### src/rtl/vita_sync_aligner.sv
// vita_sync_aligner: word alignment and sync-code decode for the VITA2000
// LVDS receive path. A lock/verify/unlock machine finds the bit offset on the
// sync lane. Every lane is then realigned at that offset, and the aligned sync
// word is decoded into one-hot control flags.
module vita_sync_aligner #(
  parameter int                NUM_CH       = 4,
  parameter int                WORD_W       = 8,
  parameter int                LOCK_COUNT   = 4,
  parameter int                UNLOCK_COUNT = 3,
  parameter logic [WORD_W-1:0] TRAIN_WORD   = WORD_W'(8'b11101001),
  parameter int                OFF_W        = $clog2(WORD_W)
) (
  input  logic                     par_clock,
  input  logic                     reset,
  input  logic [WORD_W-1:0]        sync_raw,
  input  logic [NUM_CH*WORD_W-1:0] data_raw,
  input  logic                     raw_valid,
  input  logic                     realign,
  output logic                     locked,
  output logic [OFF_W-1:0]         bit_offset,
  output logic [WORD_W-1:0]        sync,
  output logic [NUM_CH*WORD_W-1:0] cam_d,
  output logic                     out_valid,
  output logic                     FS,
  output logic                     FE,
  output logic                     LS,
  output logic                     LE,
  output logic                     ID,
  output logic                     BL,
  output logic                     TP,
  output logic                     IMG,
  output logic                     CRC,
  output logic                     INV,
  output logic [15:0]              err_count
);

  localparam int CNT_W  = $clog2(LOCK_COUNT + 1);
  localparam int MISS_W = $clog2(UNLOCK_COUNT + 1);

  typedef enum logic [1:0] {SEARCH = 2'd0, VERIFY = 2'd1, LOCKED = 2'd2} state_t;

  state_t                     state, state_nxt;
  logic [CNT_W-1:0]           cnt, cnt_nxt;
  logic [MISS_W-1:0]          miss, miss_nxt;
  logic [OFF_W-1:0]           off_nxt;
  logic [WORD_W-1:0]          prev_sync_p0;
  logic [NUM_CH*WORD_W-1:0]   prev_data_p0;
  logic                       hist_ok;
  logic [WORD_W-1:0]          sync_al;
  logic [NUM_CH*WORD_W-1:0]   data_al;
  logic [8:0]                 al_flags;
  logic                       code_ok;
  logic                       hit;
  logic [OFF_W-1:0]           hit_k;
  logic                       vld_p0;
  logic [8:0]                 flags_nxt;
  logic                       inv_nxt;

  // Extract the word starting k bits into the {current, previous} window.
  function automatic logic [WORD_W-1:0] pick(input logic [WORD_W-1:0] cur,
                                             input logic [WORD_W-1:0] prv,
                                             input logic [OFF_W-1:0]  k);
    logic [2*WORD_W-1:0] win;
    win = {cur, prv};
    return WORD_W'(win >> k);
  endfunction

  // Map a word to {FS, FE, LS, LE, ID, BL, TP, IMG, CRC}; all zero if no code.
  function automatic logic [8:0] code_flags(input logic [WORD_W-1:0] w);
    logic [8:0] f;
    f[8] = (w == WORD_W'(8'hAA));
    f[7] = (w == WORD_W'(8'hCA));
    f[6] = (w == WORD_W'(8'h2A));
    f[5] = (w == WORD_W'(8'h4A));
    f[4] = (w == WORD_W'(8'h00));
    f[3] = (w == WORD_W'(8'h05));
    f[2] = (w == WORD_W'(8'hE9));
    f[1] = (w == WORD_W'(8'h0D));
    f[0] = (w == WORD_W'(8'h16));
    return f;
  endfunction

  // Error counter increment that sticks at full scale instead of wrapping.
  function automatic logic [15:0] sat_inc(input logic [15:0] v);
    return (v == 16'hFFFF) ? v : v + 16'd1;
  endfunction

  // Word history: prev follows every accepted word, even during realign.
  always_ff @(posedge par_clock or posedge reset) begin
    if (reset) begin
      prev_sync_p0 <= '0;
      prev_data_p0 <= '0;
      hist_ok      <= 1'b0;
    end else if (raw_valid) begin
      prev_sync_p0 <= sync_raw;
      prev_data_p0 <= data_raw;
      hist_ok      <= 1'b1;
    end
  end

  // Realign all lanes at the latched offset and decode the sync lane.
  always_comb begin
    data_al = '0;
    sync_al = pick(sync_raw, prev_sync_p0, bit_offset);
    for (int i = 0; i < NUM_CH; i++) begin
      data_al[i*WORD_W +: WORD_W] = pick(data_raw[i*WORD_W +: WORD_W],
                                         prev_data_p0[i*WORD_W +: WORD_W], bit_offset);
    end
    al_flags = code_flags(sync_al);
    code_ok  = |al_flags;
  end

  // Training search: lowest offset whose sync candidate is the training word.
  always_comb begin
    hit   = 1'b0;
    hit_k = '0;
    for (int k = WORD_W - 1; k >= 0; k--) begin
      if (pick(sync_raw, prev_sync_p0, OFF_W'(k)) == TRAIN_WORD) begin
        hit   = 1'b1;
        hit_k = OFF_W'(k);
      end
    end
  end

  // State, counters, offset and lock flag.
  always_ff @(posedge par_clock or posedge reset) begin
    if (reset) begin
      state      <= SEARCH;
      cnt        <= '0;
      miss       <= '0;
      bit_offset <= '0;
      locked     <= 1'b0;
    end else begin
      state      <= state_nxt;
      cnt        <= cnt_nxt;
      miss       <= miss_nxt;
      bit_offset <= off_nxt;
      locked     <= (state_nxt == LOCKED);
    end
  end

  // Next-state logic; realign overrides any word presented with it.
  always_comb begin
    state_nxt = state;
    cnt_nxt   = cnt;
    miss_nxt  = miss;
    off_nxt   = bit_offset;
    if (realign) begin
      state_nxt = SEARCH;
      cnt_nxt   = '0;
      miss_nxt  = '0;
    end else if (raw_valid) begin
      case (state)
        SEARCH: begin
          if (hist_ok && hit) begin
            off_nxt   = hit_k;
            cnt_nxt   = CNT_W'(1);
            state_nxt = (LOCK_COUNT == 1) ? LOCKED : VERIFY;
          end
        end
        VERIFY: begin
          if (code_ok) begin
            cnt_nxt = cnt + CNT_W'(1);
            if (cnt + CNT_W'(1) == CNT_W'(LOCK_COUNT)) state_nxt = LOCKED;
          end else begin
            cnt_nxt   = '0;
            state_nxt = SEARCH;
          end
        end
        LOCKED: begin
          if (code_ok) begin
            miss_nxt = '0;
          end else if (miss + MISS_W'(1) == MISS_W'(UNLOCK_COUNT)) begin
            miss_nxt  = '0;
            state_nxt = SEARCH;
          end else begin
            miss_nxt = miss + MISS_W'(1);
          end
        end
        default: begin
          state_nxt = SEARCH;
          cnt_nxt   = '0;
          miss_nxt  = '0;
        end
      endcase
    end
  end

  // Output decode: only words evaluated in LOCKED reach the output stage.
  always_comb begin
    vld_p0    = raw_valid && !realign && (state == LOCKED);
    flags_nxt = vld_p0 ? al_flags : 9'd0;
    inv_nxt   = vld_p0 && !code_ok;
  end

  // Registered output stage: one cycle after the accepting edge.
  always_ff @(posedge par_clock or posedge reset) begin
    if (reset) begin
      out_valid <= 1'b0;
      {FS, FE, LS, LE, ID, BL, TP, IMG, CRC} <= 9'd0;
      INV       <= 1'b0;
      sync      <= '0;
      cam_d     <= '0;
      err_count <= '0;
    end else begin
      out_valid <= vld_p0;
      {FS, FE, LS, LE, ID, BL, TP, IMG, CRC} <= flags_nxt;
      INV       <= inv_nxt;
      if (vld_p0) begin
        sync  <= sync_al;
        cam_d <= data_al;
      end
      if (inv_nxt) err_count <= sat_inc(err_count);
    end
  end

endmodule

### config.mk
export PLATFORM = asap7
export DESIGN_NAME = vita_sync_aligner
export DESIGN_NICKNAME = d
export VERILOG_FILES = /design/src/rtl/vita_sync_aligner.sv
export SDC_FILE = /design/constraint.sdc
export NUM_CORES = 1
export LEC_CHECK = 0
export ABC_CLOCK_PERIOD_IN_PS = 470
export BUFFER_PORTS_ARGS = -buffer_cell BUFx2_ASAP7_75t_R
export CAP_MARGIN = 20
export CORE_ASPECT_RATIO = 1.75
export CORE_MARGIN = 1.5
export CORE_UTILIZATION = 55
export CORNER = BC
export DETAILED_ROUTE_END_ITERATION = 16
export MAX_ROUTING_LAYER = M5
export PLACE_DENSITY = 0.78
export SLEW_MARGIN = 20
export SYNTH_ARGS = -nofsm -noshare
export SYNTH_HDL_FRONTEND = slang
export SYNTH_SLANG_ARGS = --single-unit
export TNS_END_PERCENT = 1
### constraint.sdc
# times in ps, capacitances in fF
create_clock -name par_clock -period 470 [get_ports par_clock]
set_clock_uncertainty 10 [all_clocks]
set_input_delay 94 -clock par_clock [delete_from_list [all_inputs] [get_ports par_clock]]
set_output_delay 94 -clock par_clock [all_outputs]
set_load 0.5 [all_outputs]
=== Word level (Yosys, flattened, before mapping) ===
Index checks and enable logic that the tools add are counted.

* Flip-flop bits (word level): 119
* Latch bits: 0
* Memory bits (writable): 0
* Memory bits (read-only): 0
* Bits of input ports: 44
* Memories kept: 0

* Add/subtract/negate cells: 3
* Multipliers: 0
* Div/mod/pow operators: 0
* Order comparisons: 0
* Equal/unequal tests: 25
* Shift-type cells: 5
* Multiplexer cells: 35
* Bitwise logic cells: 2
* Reduce and logical (&&, ||, !) cells: 15

{| class="wikitable"
|+ Operator list
! cell !! count
|-
| $eq A8 B8 Y1 const B || 11
|-
| $shr A16 B3 Y8 || 5
|-
| $mux W3 || 12
|-
| $mux W2 || 11
|-
| $add A16 B1 Y16 const B || 1
|-
| $eq A16 B16 Y1 const B || 1
|-
| $mux W9 || 1
|-
| $pmux W3 S3 || 1
|-
| $reduce_or A9 Y1 || 1
|-
| $eq A8 B3 Y1 const B || 1
|-
| $eq A8 B4 Y1 const B || 1
|-
| $eq A8 B5 Y1 const B || 1
|-
| $eq A8 B6 Y1 const B || 1
|-
| $eq A8 B7 Y1 const B || 1
|-
| $logic_not A8 Y1 || 1
|-
| $mux W1 || 8
|-
| $eq A2 B2 Y1 const B || 3
|-
| $pmux W2 S3 || 1
|-
| $logic_and A1 B1 Y1 || 4
|-
| $pmux W2 S2 || 1
|-
| $reduce_and A2 Y1 || 2
|-
| $reduce_and A4 Y1 || 1
|-
| $add A3 B1 Y3 const B || 1
|-
| $eq A3 B3 Y1 const B || 1
|-
| other kinds (11) || 13
|}

=== Depth between registers and ports, before layout ===
Gate-level depths: netlist of the first run.

* Depth after elaboration: 15
* Gate-level depth with buffers: 12
* Mapped depth without buffers: 9

=== Worst setup path before layout of the first run ===
Ideal clock, no wire load.

* Path kind: input-to-reg
* Start point: input port sync_raw[2]
* End point: register err_count[2]
* Library setup time: 15.4 ps
* Arrival time: 319.7 ps
* Path slack: 124.9 ps
* Stages on the path: 11
* Path buffers: 2
* Path through: BUFx3 > AND2x2 > AO21x1 > AO22x1 > AO221x1 > AND4x1 > NAND2x1 > AND4x2 > BUFx6f > AND5x1 > XNOR2x1

* Word-level cells in the longest chain between the ends: 6

{| class="wikitable"
|+ RTL lines
! what !! RTL line !! text
|-
| start, declared || 15 || <nowiki>input logic [WORD_W-1:0] sync_raw,</nowiki>
|-
| $shr A16 B3 Y8 * || 65 || <nowiki>return WORD_W'(win >> k);</nowiki>
|-
| $eq A8 B5 Y1, or another cell as far along || 79 || <nowiki>f[0] = (w == WORD_W'(8'h16));</nowiki>
|-
| $reduce_or A9 Y1 * || 110 || <nowiki>code_ok = |al_flags;</nowiki>
|-
| $logic_not A1 Y1 * || 193 || <nowiki>inv_nxt = vld_p0 && !code_ok;</nowiki>
|-
| $logic_and A1 B1 Y1 * || 193 ||
|-
| $reduce_and A2 Y1 (no line) * || n/a ||
|-
| end signal, assigned || 213 || <nowiki>if (inv_nxt) err_count <= sat_inc(err_count);</nowiki>
|-
| end, declared || 34 || <nowiki>output logic [15:0] err_count</nowiki>
|}

Every way passes the cells marked *; elsewhere a longest branch is shown, timed or not.
A chain may end at the register's enable or synchronous reset.

=== Final worst setup path of the first run ===
* Start point: register bit_offset[0]
* End point: register err_count[12]

* Word-level cells in the longest chain between the ends: 6

{| class="wikitable"
|+ RTL lines
! what !! RTL line !! text
|-
| start, declared || 20 || <nowiki>output logic [OFF_W-1:0] bit_offset,</nowiki>
|-
| start signal, assigned || 137 || <nowiki>bit_offset <= off_nxt;</nowiki>
|-
| $shr A16 B3 Y8 * || 65 ||
|-
| $eq A8 B5 Y1, or another cell as far along || 79 ||
|-
| $reduce_or A9 Y1 * || 110 ||
|-
| $logic_not A1 Y1 * || 193 ||
|-
| $logic_and A1 B1 Y1 * || 193 ||
|-
| $reduce_and A2 Y1 (no line) * || n/a ||
|}

Marks and branches as above.

==> impl_results.md, run 1 <==
* Result of the run: complete, no violations
* Length of routed wiring on M2 at 896 um
* Sequential share of the synthesized area at 38.7%
* Worst setup path class: flop to flop
* CTS tree: built
* Setup repair after global routing missed its margin: no
* Remaining DRCs at 0
* First-pass iteration count of the detailed router at 4
* Clock network latency to the later pin of the worst-skew pair at 63 ps
* Yosys reg bits at 119
* Int Pwr at 0.000760 W
* Worst endpoint required time at 508 ps
* Biggest cell delay along the critical path at 56 ps
* Path type of the worst min-delay path: flop to flop
* Clock sink total at 119
* Switch Pwr at 0.000401 W
* Combinational power share at 32.9%
* Endpoints failing hold at 0
* Antenna Diode Count at 0
* Sort of element at the end of the critical path: flop
* DR iter-0 viols at 192
* Number of global-route vias before repair at 7870
* Horiz. Die Dim at 14.0 um
* Top cell type by total area after synthesis: DFFASRHQNx1_ASAP7_75t_R
* Gate count of the mapped netlist at 915
* Cell types with the largest area share after synthesis: DFFASRHQNx1_ASAP7_75t_R 39%, NAND2x1_ASAP7_75t_R 7.6%, OA211x2_ASAP7_75t_R 7.5%
* Post-route worst hold slack at 26.4 ps
* Routed WL per cell at 1.91 um
* Number of primary I/O pins at 115
* Area used by multi-input combinational logic at 59.9 sq um
* Critical path peak fanout at 73
* Slowest stage cell on the critical path: BUFx3_ASAP7_75t_R
* Yosys synthesis warning count at 1
* Starting Density at 56.2%
* Maximum frequency from static timing analysis at 2610 MHz
* Clock tree buffer depth at 2
* Post-layout net count at 1160
* Count of different cell masters after synthesis at 41
* Arrival time at the worst endpoint at 422 ps
* Dpl hpwl at 1850 um
* Core Region at 207 sq um
* Number of buffer and inverter instances along the worst setup path at 1
* Sequential Power Share at 29.2%
* Global-route total usage across every layer at 12.2%
* Post-CTS sizing at 0
* Kind of cell with the highest combined delay on the critical path: simple AND/OR/NAND/NOR gates
* Actual slew at the worst max-slew pin at 152 ps
* Count of antenna-violating nets left after detailed routing at 0
* Leakage power total at 78.8 nW
* Register area at 45.1 sq um
* Die Area at 312 sq um
* Number of filler instances in the final layout at 1199
* Commonest non-fill, non-tap cells in the layout: 139 x INVx1_ASAP7_75t_R, 119 x DFFASRHQNx1_ASAP7_75t_R, 119 x TIEHIx1_ASAP7_75t_R
* Total length of routed wires at 2420 um
* Relative slew slack at 52.6%
* Mean instance size in the synthesized netlist at 0.127 sq um
* Setup violators final at 0
* Clock period minus worst slack at 384 ps
* Number of buffers inserted during clock tree synthesis at 17
* Power consumption at 0.00116 W
* Amount of wire on M3 after detailed routing at 1260 um
* Max-capacitance violation count at 0
* Via count at 8640
* Post-Syn Area at 116 sq um
* Ordered cell list for the critical path: BUFx3, AND2x2, AO21x1, AO22x1, AOI221x1, AND5x1, AOI221x1, AND4x2, AND5x1, XNOR2x2
* Hold-fix buffers, CTS at 0
* Area added between synthesis and finish at 16.6%
* Fraction of final layout cells with drive strength greater than 1 at 35.2%
* Root buffer cell: BUFx4_ASAP7_75t_R
* Net Sw Frac at 34.5%
* Total overflow reported by the global router at 0
* Most common cell after layout, fill and taps aside: INVx1_ASAP7_75t_R
* Routed via count divided by cell count at 6.81
* Post CTS Setup Buffer Count at 0
* Element type at the critical path start: flop
* Post-route core utilization at 65.6%
* Gp weighted congestion at 0.579
* Max rail drop VDD at 5.02 mV
* Count of pins over their slew limit at 0
* Clock share of power at 37.9%
* Htree depth at 4
* Total Negative Setup Slacks at 0 ps
* Number of buffer cells added on primary ports at 114
* Floorplan die height at 22.3 um
* Clock transition at the registers of the reported paths at 12 ps
* Total power density per cell area at 8540 nW/um^2
* Amount of wire on M4 after detailed routing at 200 um
* First-pass GRT wire length at 3870 um
* Std-Cell Rows at 70
* Portion of the clock cycle consumed by the worst path in the final layout at 81.6%
* Maximum number of pins on one net before global-route repair at 90
* Share of Yosys cell area claimed by the top area cell type at 38.7%
==> Yosys cell counts, drive strengths merged <==
master and number:
OR3 21, OAI22 4, INV 142, NAND3 1, AOI221 4, AO211 1, AO22 5, XNOR2 14
AOI211 2, OR2 21, OA211 75, AO32 1, DFFASRHQN 119, AND2 66, AND3 18, AND5 16
AO221 3, OR5 1, NOR2 16, NAND2 101, BUF 63, AOI21 30, AO21 91, OR4 1
TIEHI 1, OA22 1, AOI22 5, OAI21 10, OA21 57, AND4 24, OA31 1
==> path summary, 6_finish.rpt <==
check                                    from                to  slack [ps]  cells past startpoint
worst min-delay path                  hist_ok           hist_ok          26                      1
max in group asynchronous               reset  prev_data_p0[29]         351                      4
min in group asynchronous               reset      err_count[8]          40                      3
worst min register to register        hist_ok           hist_ok          26                      1
worst max-delay path            bit_offset[0]     err_count[12]          86                     10
worst max register to register  bit_offset[0]     err_count[12]          86                     10
==> metrics by stage <==
stage / cells / setup slack (ps) / instance area (sq um)
4_1_cts: 1269 / 91.4 / 136
3_5_place_dp: 1237 / 93.9 / 131
2_1_floorplan: 1033 / 125 / 122
3_3_place_gp: 1235 / 95.3 / 130
6_report: 1269 / 86.4 / 136
5_1_grt: 1269 / 73.3 / 136
==> registers in the layout, indices dropped and copies added, names as in the netlist, 2 cells and up <==
| signal | count |
|---|---|
| cam_d | 32 |
| prev_data_p0 | 32 |
| err_count | 16 |
| prev_sync_p0 | 8 |
| sync | 8 |
| bit_offset | 3 |
| cnt | 3 |
| miss | 2 |
| state | 2 |
==> worst reg2reg max path, stage by stage, from the launching register on <==
cell	delay [ps]
DFFASRHQNx1_ASAP7_75t_R	43
BUFx3_ASAP7_75t_R	56
AND2x2_ASAP7_75t_R	38
AO21x1_ASAP7_75t_R	15
AO22x1_ASAP7_75t_R	23
AOI221x1_ASAP7_75t_R	24
AND5x1_ASAP7_75t_R	29
AOI221x1_ASAP7_75t_R	11
AND4x2_ASAP7_75t_R	54
AND5x1_ASAP7_75t_R	45
XNOR2x2_ASAP7_75t_R	22
==> power groups by stage <==
| stage | sequential, W | clock (W) | combinational (W) |
|---|---|---|---|
| finish | 0.000339 | 0.000440 | 0.000382 |
| floorplan | 0.000345 | 0 | 0.000347 |
| CTS | 0.000339 | 0.000443 | 0.000380 |
| global route | 0.000340 | 0.000455 | 0.000399 |
| detailed placement | 0.000346 | 0 | 0.000380 |
| global placement | 0.000346 | 0 | 0.000375 |
==> metal layers <==
| layer | track usage (%) | part of all wire [%] | vias up |
|---|---|---|---|
| M7 | - | 0 | - |
| M6 | - | 0 | 0 |
| M5 | 2.43 | 2.6 | 0 |
| M4 | 2.11 | 8.3 | 58 |
| M3 | 19.5 | 52 | 443 |
| M2 | 21.4 | 37 | 4772 |
| M1 | - | - | 3367 |
==> final cells by class <==
class / count / area share (%)
clock buffer: 20 / 2.95
clock inverter: 12 / 0.955
inverter: 142 / 4.61
multi-input combinational: 590 / 44.1
sequential: 119 / 33.2
tap: 140 / 3.00
tie: 119 / 3.83
timing repair buffer: 127 / 7.38
==> logic make-up (layout without fill, tap and decap cells) <==
group | after synthesis | in the layout | share of synthesized area [%]
buffers and inverters | 205 | 301 | 9.84
and+or+nand+nor | 286 | 286 | 22.4
DFF | 119 | 119 | 38.7
xor gates and xnor gates | 14 | 14 | 1.98
other | 1 | 119 | 0.0375
AOI/OAI and AO/OA | 290 | 290 | 27.0
No activity file was read; power rests on OpenSTA's default activity.
==> run 2, diff against run 1 <==
Settings changed: ABC_CLOCK_PERIOD_IN_PS 470 to 342, CORE_UTILIZATION 55 to 54, PLACE_DENSITY 0.78 to 0.8.
Clock period 470 ps to 342 ps, I/O delays scaled along.
==> impl_results.md, run 2 (synthesized netlist as in run 1, its figures left out) <==
* Critical path peak fanout at 17 (was 73)
* Total Negative Setup Slacks at 0 ps (unchanged)
* Count of pins over their slew limit at 0 (unchanged)
* Path type of the worst min-delay path: primary input to flop (was flop to flop)
* Std-Cell Rows at 71 (was 70)
* Leakage power total at 79.8 nW (was 78.8 nW)
* Core Region at 212 sq um (was 207 sq um)
* Total power density per cell area at 11800 nW/um^2 (was 8540 nW/um^2)
* Portion of the clock cycle consumed by the worst path in the final layout at 97.5% (was 81.6%)
* Combinational power share at 33.0% (was 32.9%)
* Post CTS Setup Buffer Count at 0 (unchanged)
* Clock share of power at 38.2% (was 37.9%)
* Clock network latency to the later pin of the worst-skew pair at 62 ps (was 63 ps)
* Max rail drop VDD at 6.52 mV (was 5.02 mV)
* Worst endpoint required time at 378 ps (was 508 ps)
* CTS tree: built (unchanged)
* Via count at 8685 (was 8640)
* Number of primary I/O pins at 115 (unchanged)
* Sort of element at the end of the critical path: flop (unchanged)
* Minimum setup slack among reg-to-reg paths at 9 ps (was 86 ps)
* Remaining DRCs at 0 (unchanged)
* Post-Layout Cell Count at 1284 (was 1269)
* Biggest cell delay along the critical path at 46 ps (was 56 ps)
* Antenna Diode Count at 0 (unchanged)
* Placed cell area at 131 sq um (about the same)
* Htree depth at 4 (unchanged)
* Max-capacitance violation count at 0 (unchanged)
* Number of global-route vias before repair at 7870 (unchanged)
* Fraction of final layout cells with drive strength greater than 1 at 36.0% (was 35.2%)
* Element type at the critical path start: flop (unchanged)
* Clock tree buffer depth at 2 (unchanged)
* Net Sw Frac at 32.7% (was 34.5%)
* Result of the run: complete, no violations (unchanged)
* Count of antenna-violating nets left after detailed routing at 0 (unchanged)
* Gp weighted congestion at 0.564 (was 0.579)
* Number of filler instances in the final layout at 1186 (was 1199)
* Routed WL per cell at 1.84 um (was 1.91 um)
* Worst setup path class: flop to flop (unchanged)
* Clock period minus worst slack at 333 ps (was 384 ps)
* Clock transition at the registers of the reported paths at 11 ps (was 12 ps)
* Endpoints failing hold at 0 (unchanged)
* Slowest stage cell on the critical path: DFFASRHQNx1_ASAP7_75t_R (was BUFx3_ASAP7_75t_R)
* Actual slew at the worst max-slew pin at 135 ps (was 152 ps)
* Clock sink total at 119 (unchanged)
* Post-route design area at 137 sq um (was 136 sq um)
* Root buffer cell: BUFx4_ASAP7_75t_R (unchanged)
* Total length of routed wires at 2360 um (was 2420 um)
* Switch Pwr at 0.000528 W (was 0.000401 W)
* Starting Density at 54.9% (was 56.2%)
* Relative slew slack at 57.8% (was 52.6%)
* Cell count after placement at 1252 (was 1237)
* First-pass iteration count of the detailed router at 4 (unchanged)
* Sequential Power Share at 28.8% (was 29.2%)
* First-pass GRT wire length at 3800 um (was 3870 um)
* Maximum frequency from static timing analysis at 3000 MHz (was 2610 MHz)
* Int Pwr at 0.00109 W (was 0.000760 W)
* Area added between synthesis and finish at 17.4% (was 16.6%)
* Die Area at 316 sq um (was 312 sq um)
* Post-layout net count at 1173 (was 1160)
* Setup violators final at 0 (unchanged)
* Commonest non-fill, non-tap cells in the layout: 138 x INVx1_ASAP7_75t_R, 119 x DFFASRHQNx1_ASAP7_75t_R, 119 x TIEHIx1_ASAP7_75t_R (was 139 x INVx1_ASAP7_75t_R, 119 x DFFASRHQNx1_ASAP7_75t_R, 119 x TIEHIx1_ASAP7_75t_R)
* Routed via count divided by cell count at 6.76 (was 6.81)
* Most common cell after layout, fill and taps aside: INVx1_ASAP7_75t_R (unchanged)
* DR iter-0 viols at 277 (was 192)
* Arrival time at the worst endpoint at 370 ps (was 422 ps)
* Ordered cell list for the critical path: BUFx3, AND2x2, AO21x1, AO22x1, AO221x1, AND4x1, NAND2x1, AND4x2, BUFx3, NAND2x1, OAI22x1 (was BUFx3, AND2x2, AO21x1, AO22x1, AOI221x1, AND5x1, AOI221x1, AND4x2, AND5x1, XNOR2x2)
* Maximum number of pins on one net before global-route repair at 90 (unchanged)
* Power consumption at 0.00161 W (was 0.00116 W)
* Number of buffers inserted during clock tree synthesis at 17 (unchanged)
* Floorplan die height at 22.4 um (was 22.3 um)
* Total overflow reported by the global router at 0 (unchanged)
* Horiz. Die Dim at 14.1 um (was 14.0 um)
* Global-route total usage across every layer at 11.9% (was 12.2%)
* Top Registers: cam_d: 32 flops, prev_data_p0: 32 flops, err_count: 16 flops (unchanged)
* Dpl hpwl at 1820 um (was 1850 um)
* Number of buffer cells added on primary ports at 114 (unchanged)
* Setup repair after global routing missed its margin: no (unchanged)
## run 2: cell types whose count changed in the layout (fill, tap and decap cells not counted)
cell,change
BUFx6f_ASAP7_75t_R,+3
BUFx16f_ASAP7_75t_R,-2
INVx2_ASAP7_75t_R,+1
CKINVDCx5p33_ASAP7_75t_R,-1
INVx1_ASAP7_75t_R,-1
INVx3_ASAP7_75t_R,+2
BUFx3_ASAP7_75t_R,+12
BUFx8_ASAP7_75t_R,+2
INVx5_ASAP7_75t_R,-3
INVx4_ASAP7_75t_R,-1
BUFx12_ASAP7_75t_R,+1
## run 2: repair_timing
item                       CTS  global route
resized for setup            0             1
hold buffers                 0             0
setup endpoints to repair    0            10
## run 2: worst paths after layout
path                          startpoint               end  cells after the start
setup / recovery           bit_offset[0]           miss[0]                     11
hold / removal              data_raw[15]  prev_data_p0[15]                      2
setup reg to reg           bit_offset[0]           miss[0]                     11
hold reg to reg                  hist_ok           hist_ok                      1
max in group asynchronous          reset         cam_d[24]                      3
min in group asynchronous          reset      err_count[3]                      2
## run 2: layout make-up
cell class              instances  area (sq um)  area share [%]
tie cells                     119          5.21            3.80
repair buffers                140          10.9            7.95
multi-input cells             590          59.9            43.8
flip-flops and latches        119          45.1            33.0
clock inverters                 9         0.729           0.533
inverters                     142          6.28            4.59
well taps                     142          4.14            3.03
clock buffers                  23          4.59            3.36
## run 2: through the flow
stage | setup slack (ps) | hold slack (ps) | utilization (%)
final | 8.60 | 9.87 | 64.5
after CTS | 8.71 | 6.99 | 64.5
after detailed placement | 3.26 | 27.4 | 62.0
after floorplan | 22.5 | 24.5 | -
after global placement | 5.73 | 25.9 | 62.0
after global routing | 0.741 | 5.18 | 64.5
## run 2: power by group through the flow
stage                     clock network (W)  logic, W  registers [W]
after floorplan                           0  0.000477       0.000474
after global placement                    0  0.000526       0.000472
after detailed placement                  0  0.000529       0.000473
after CTS                          0.000625  0.000530       0.000464
after global routing               0.000644  0.000557       0.000466
final                              0.000617  0.000533       0.000465
## run 2: per-layer routing
layer	global-route usage [%]	vias to the layer above	wire length, um
M5	3.03	0	72
M2	20.9	4738	856
M6	-	0	0
M3	18.4	492	1210
M7	-	-	0
M1	-	3393	-
M4	2.28	62	216
## run 2: critical path, delay by kind of cell (launching register included)
| family | cells | cell delay [ps] |
|---|---|---|
| AND/OR/NAND/NOR | 5 | 114 |
| AO/OA/AOI/OAI | 4 | 85 |
| buffers and inverters | 2 | 56 |
| flip-flops | 1 | 46 |
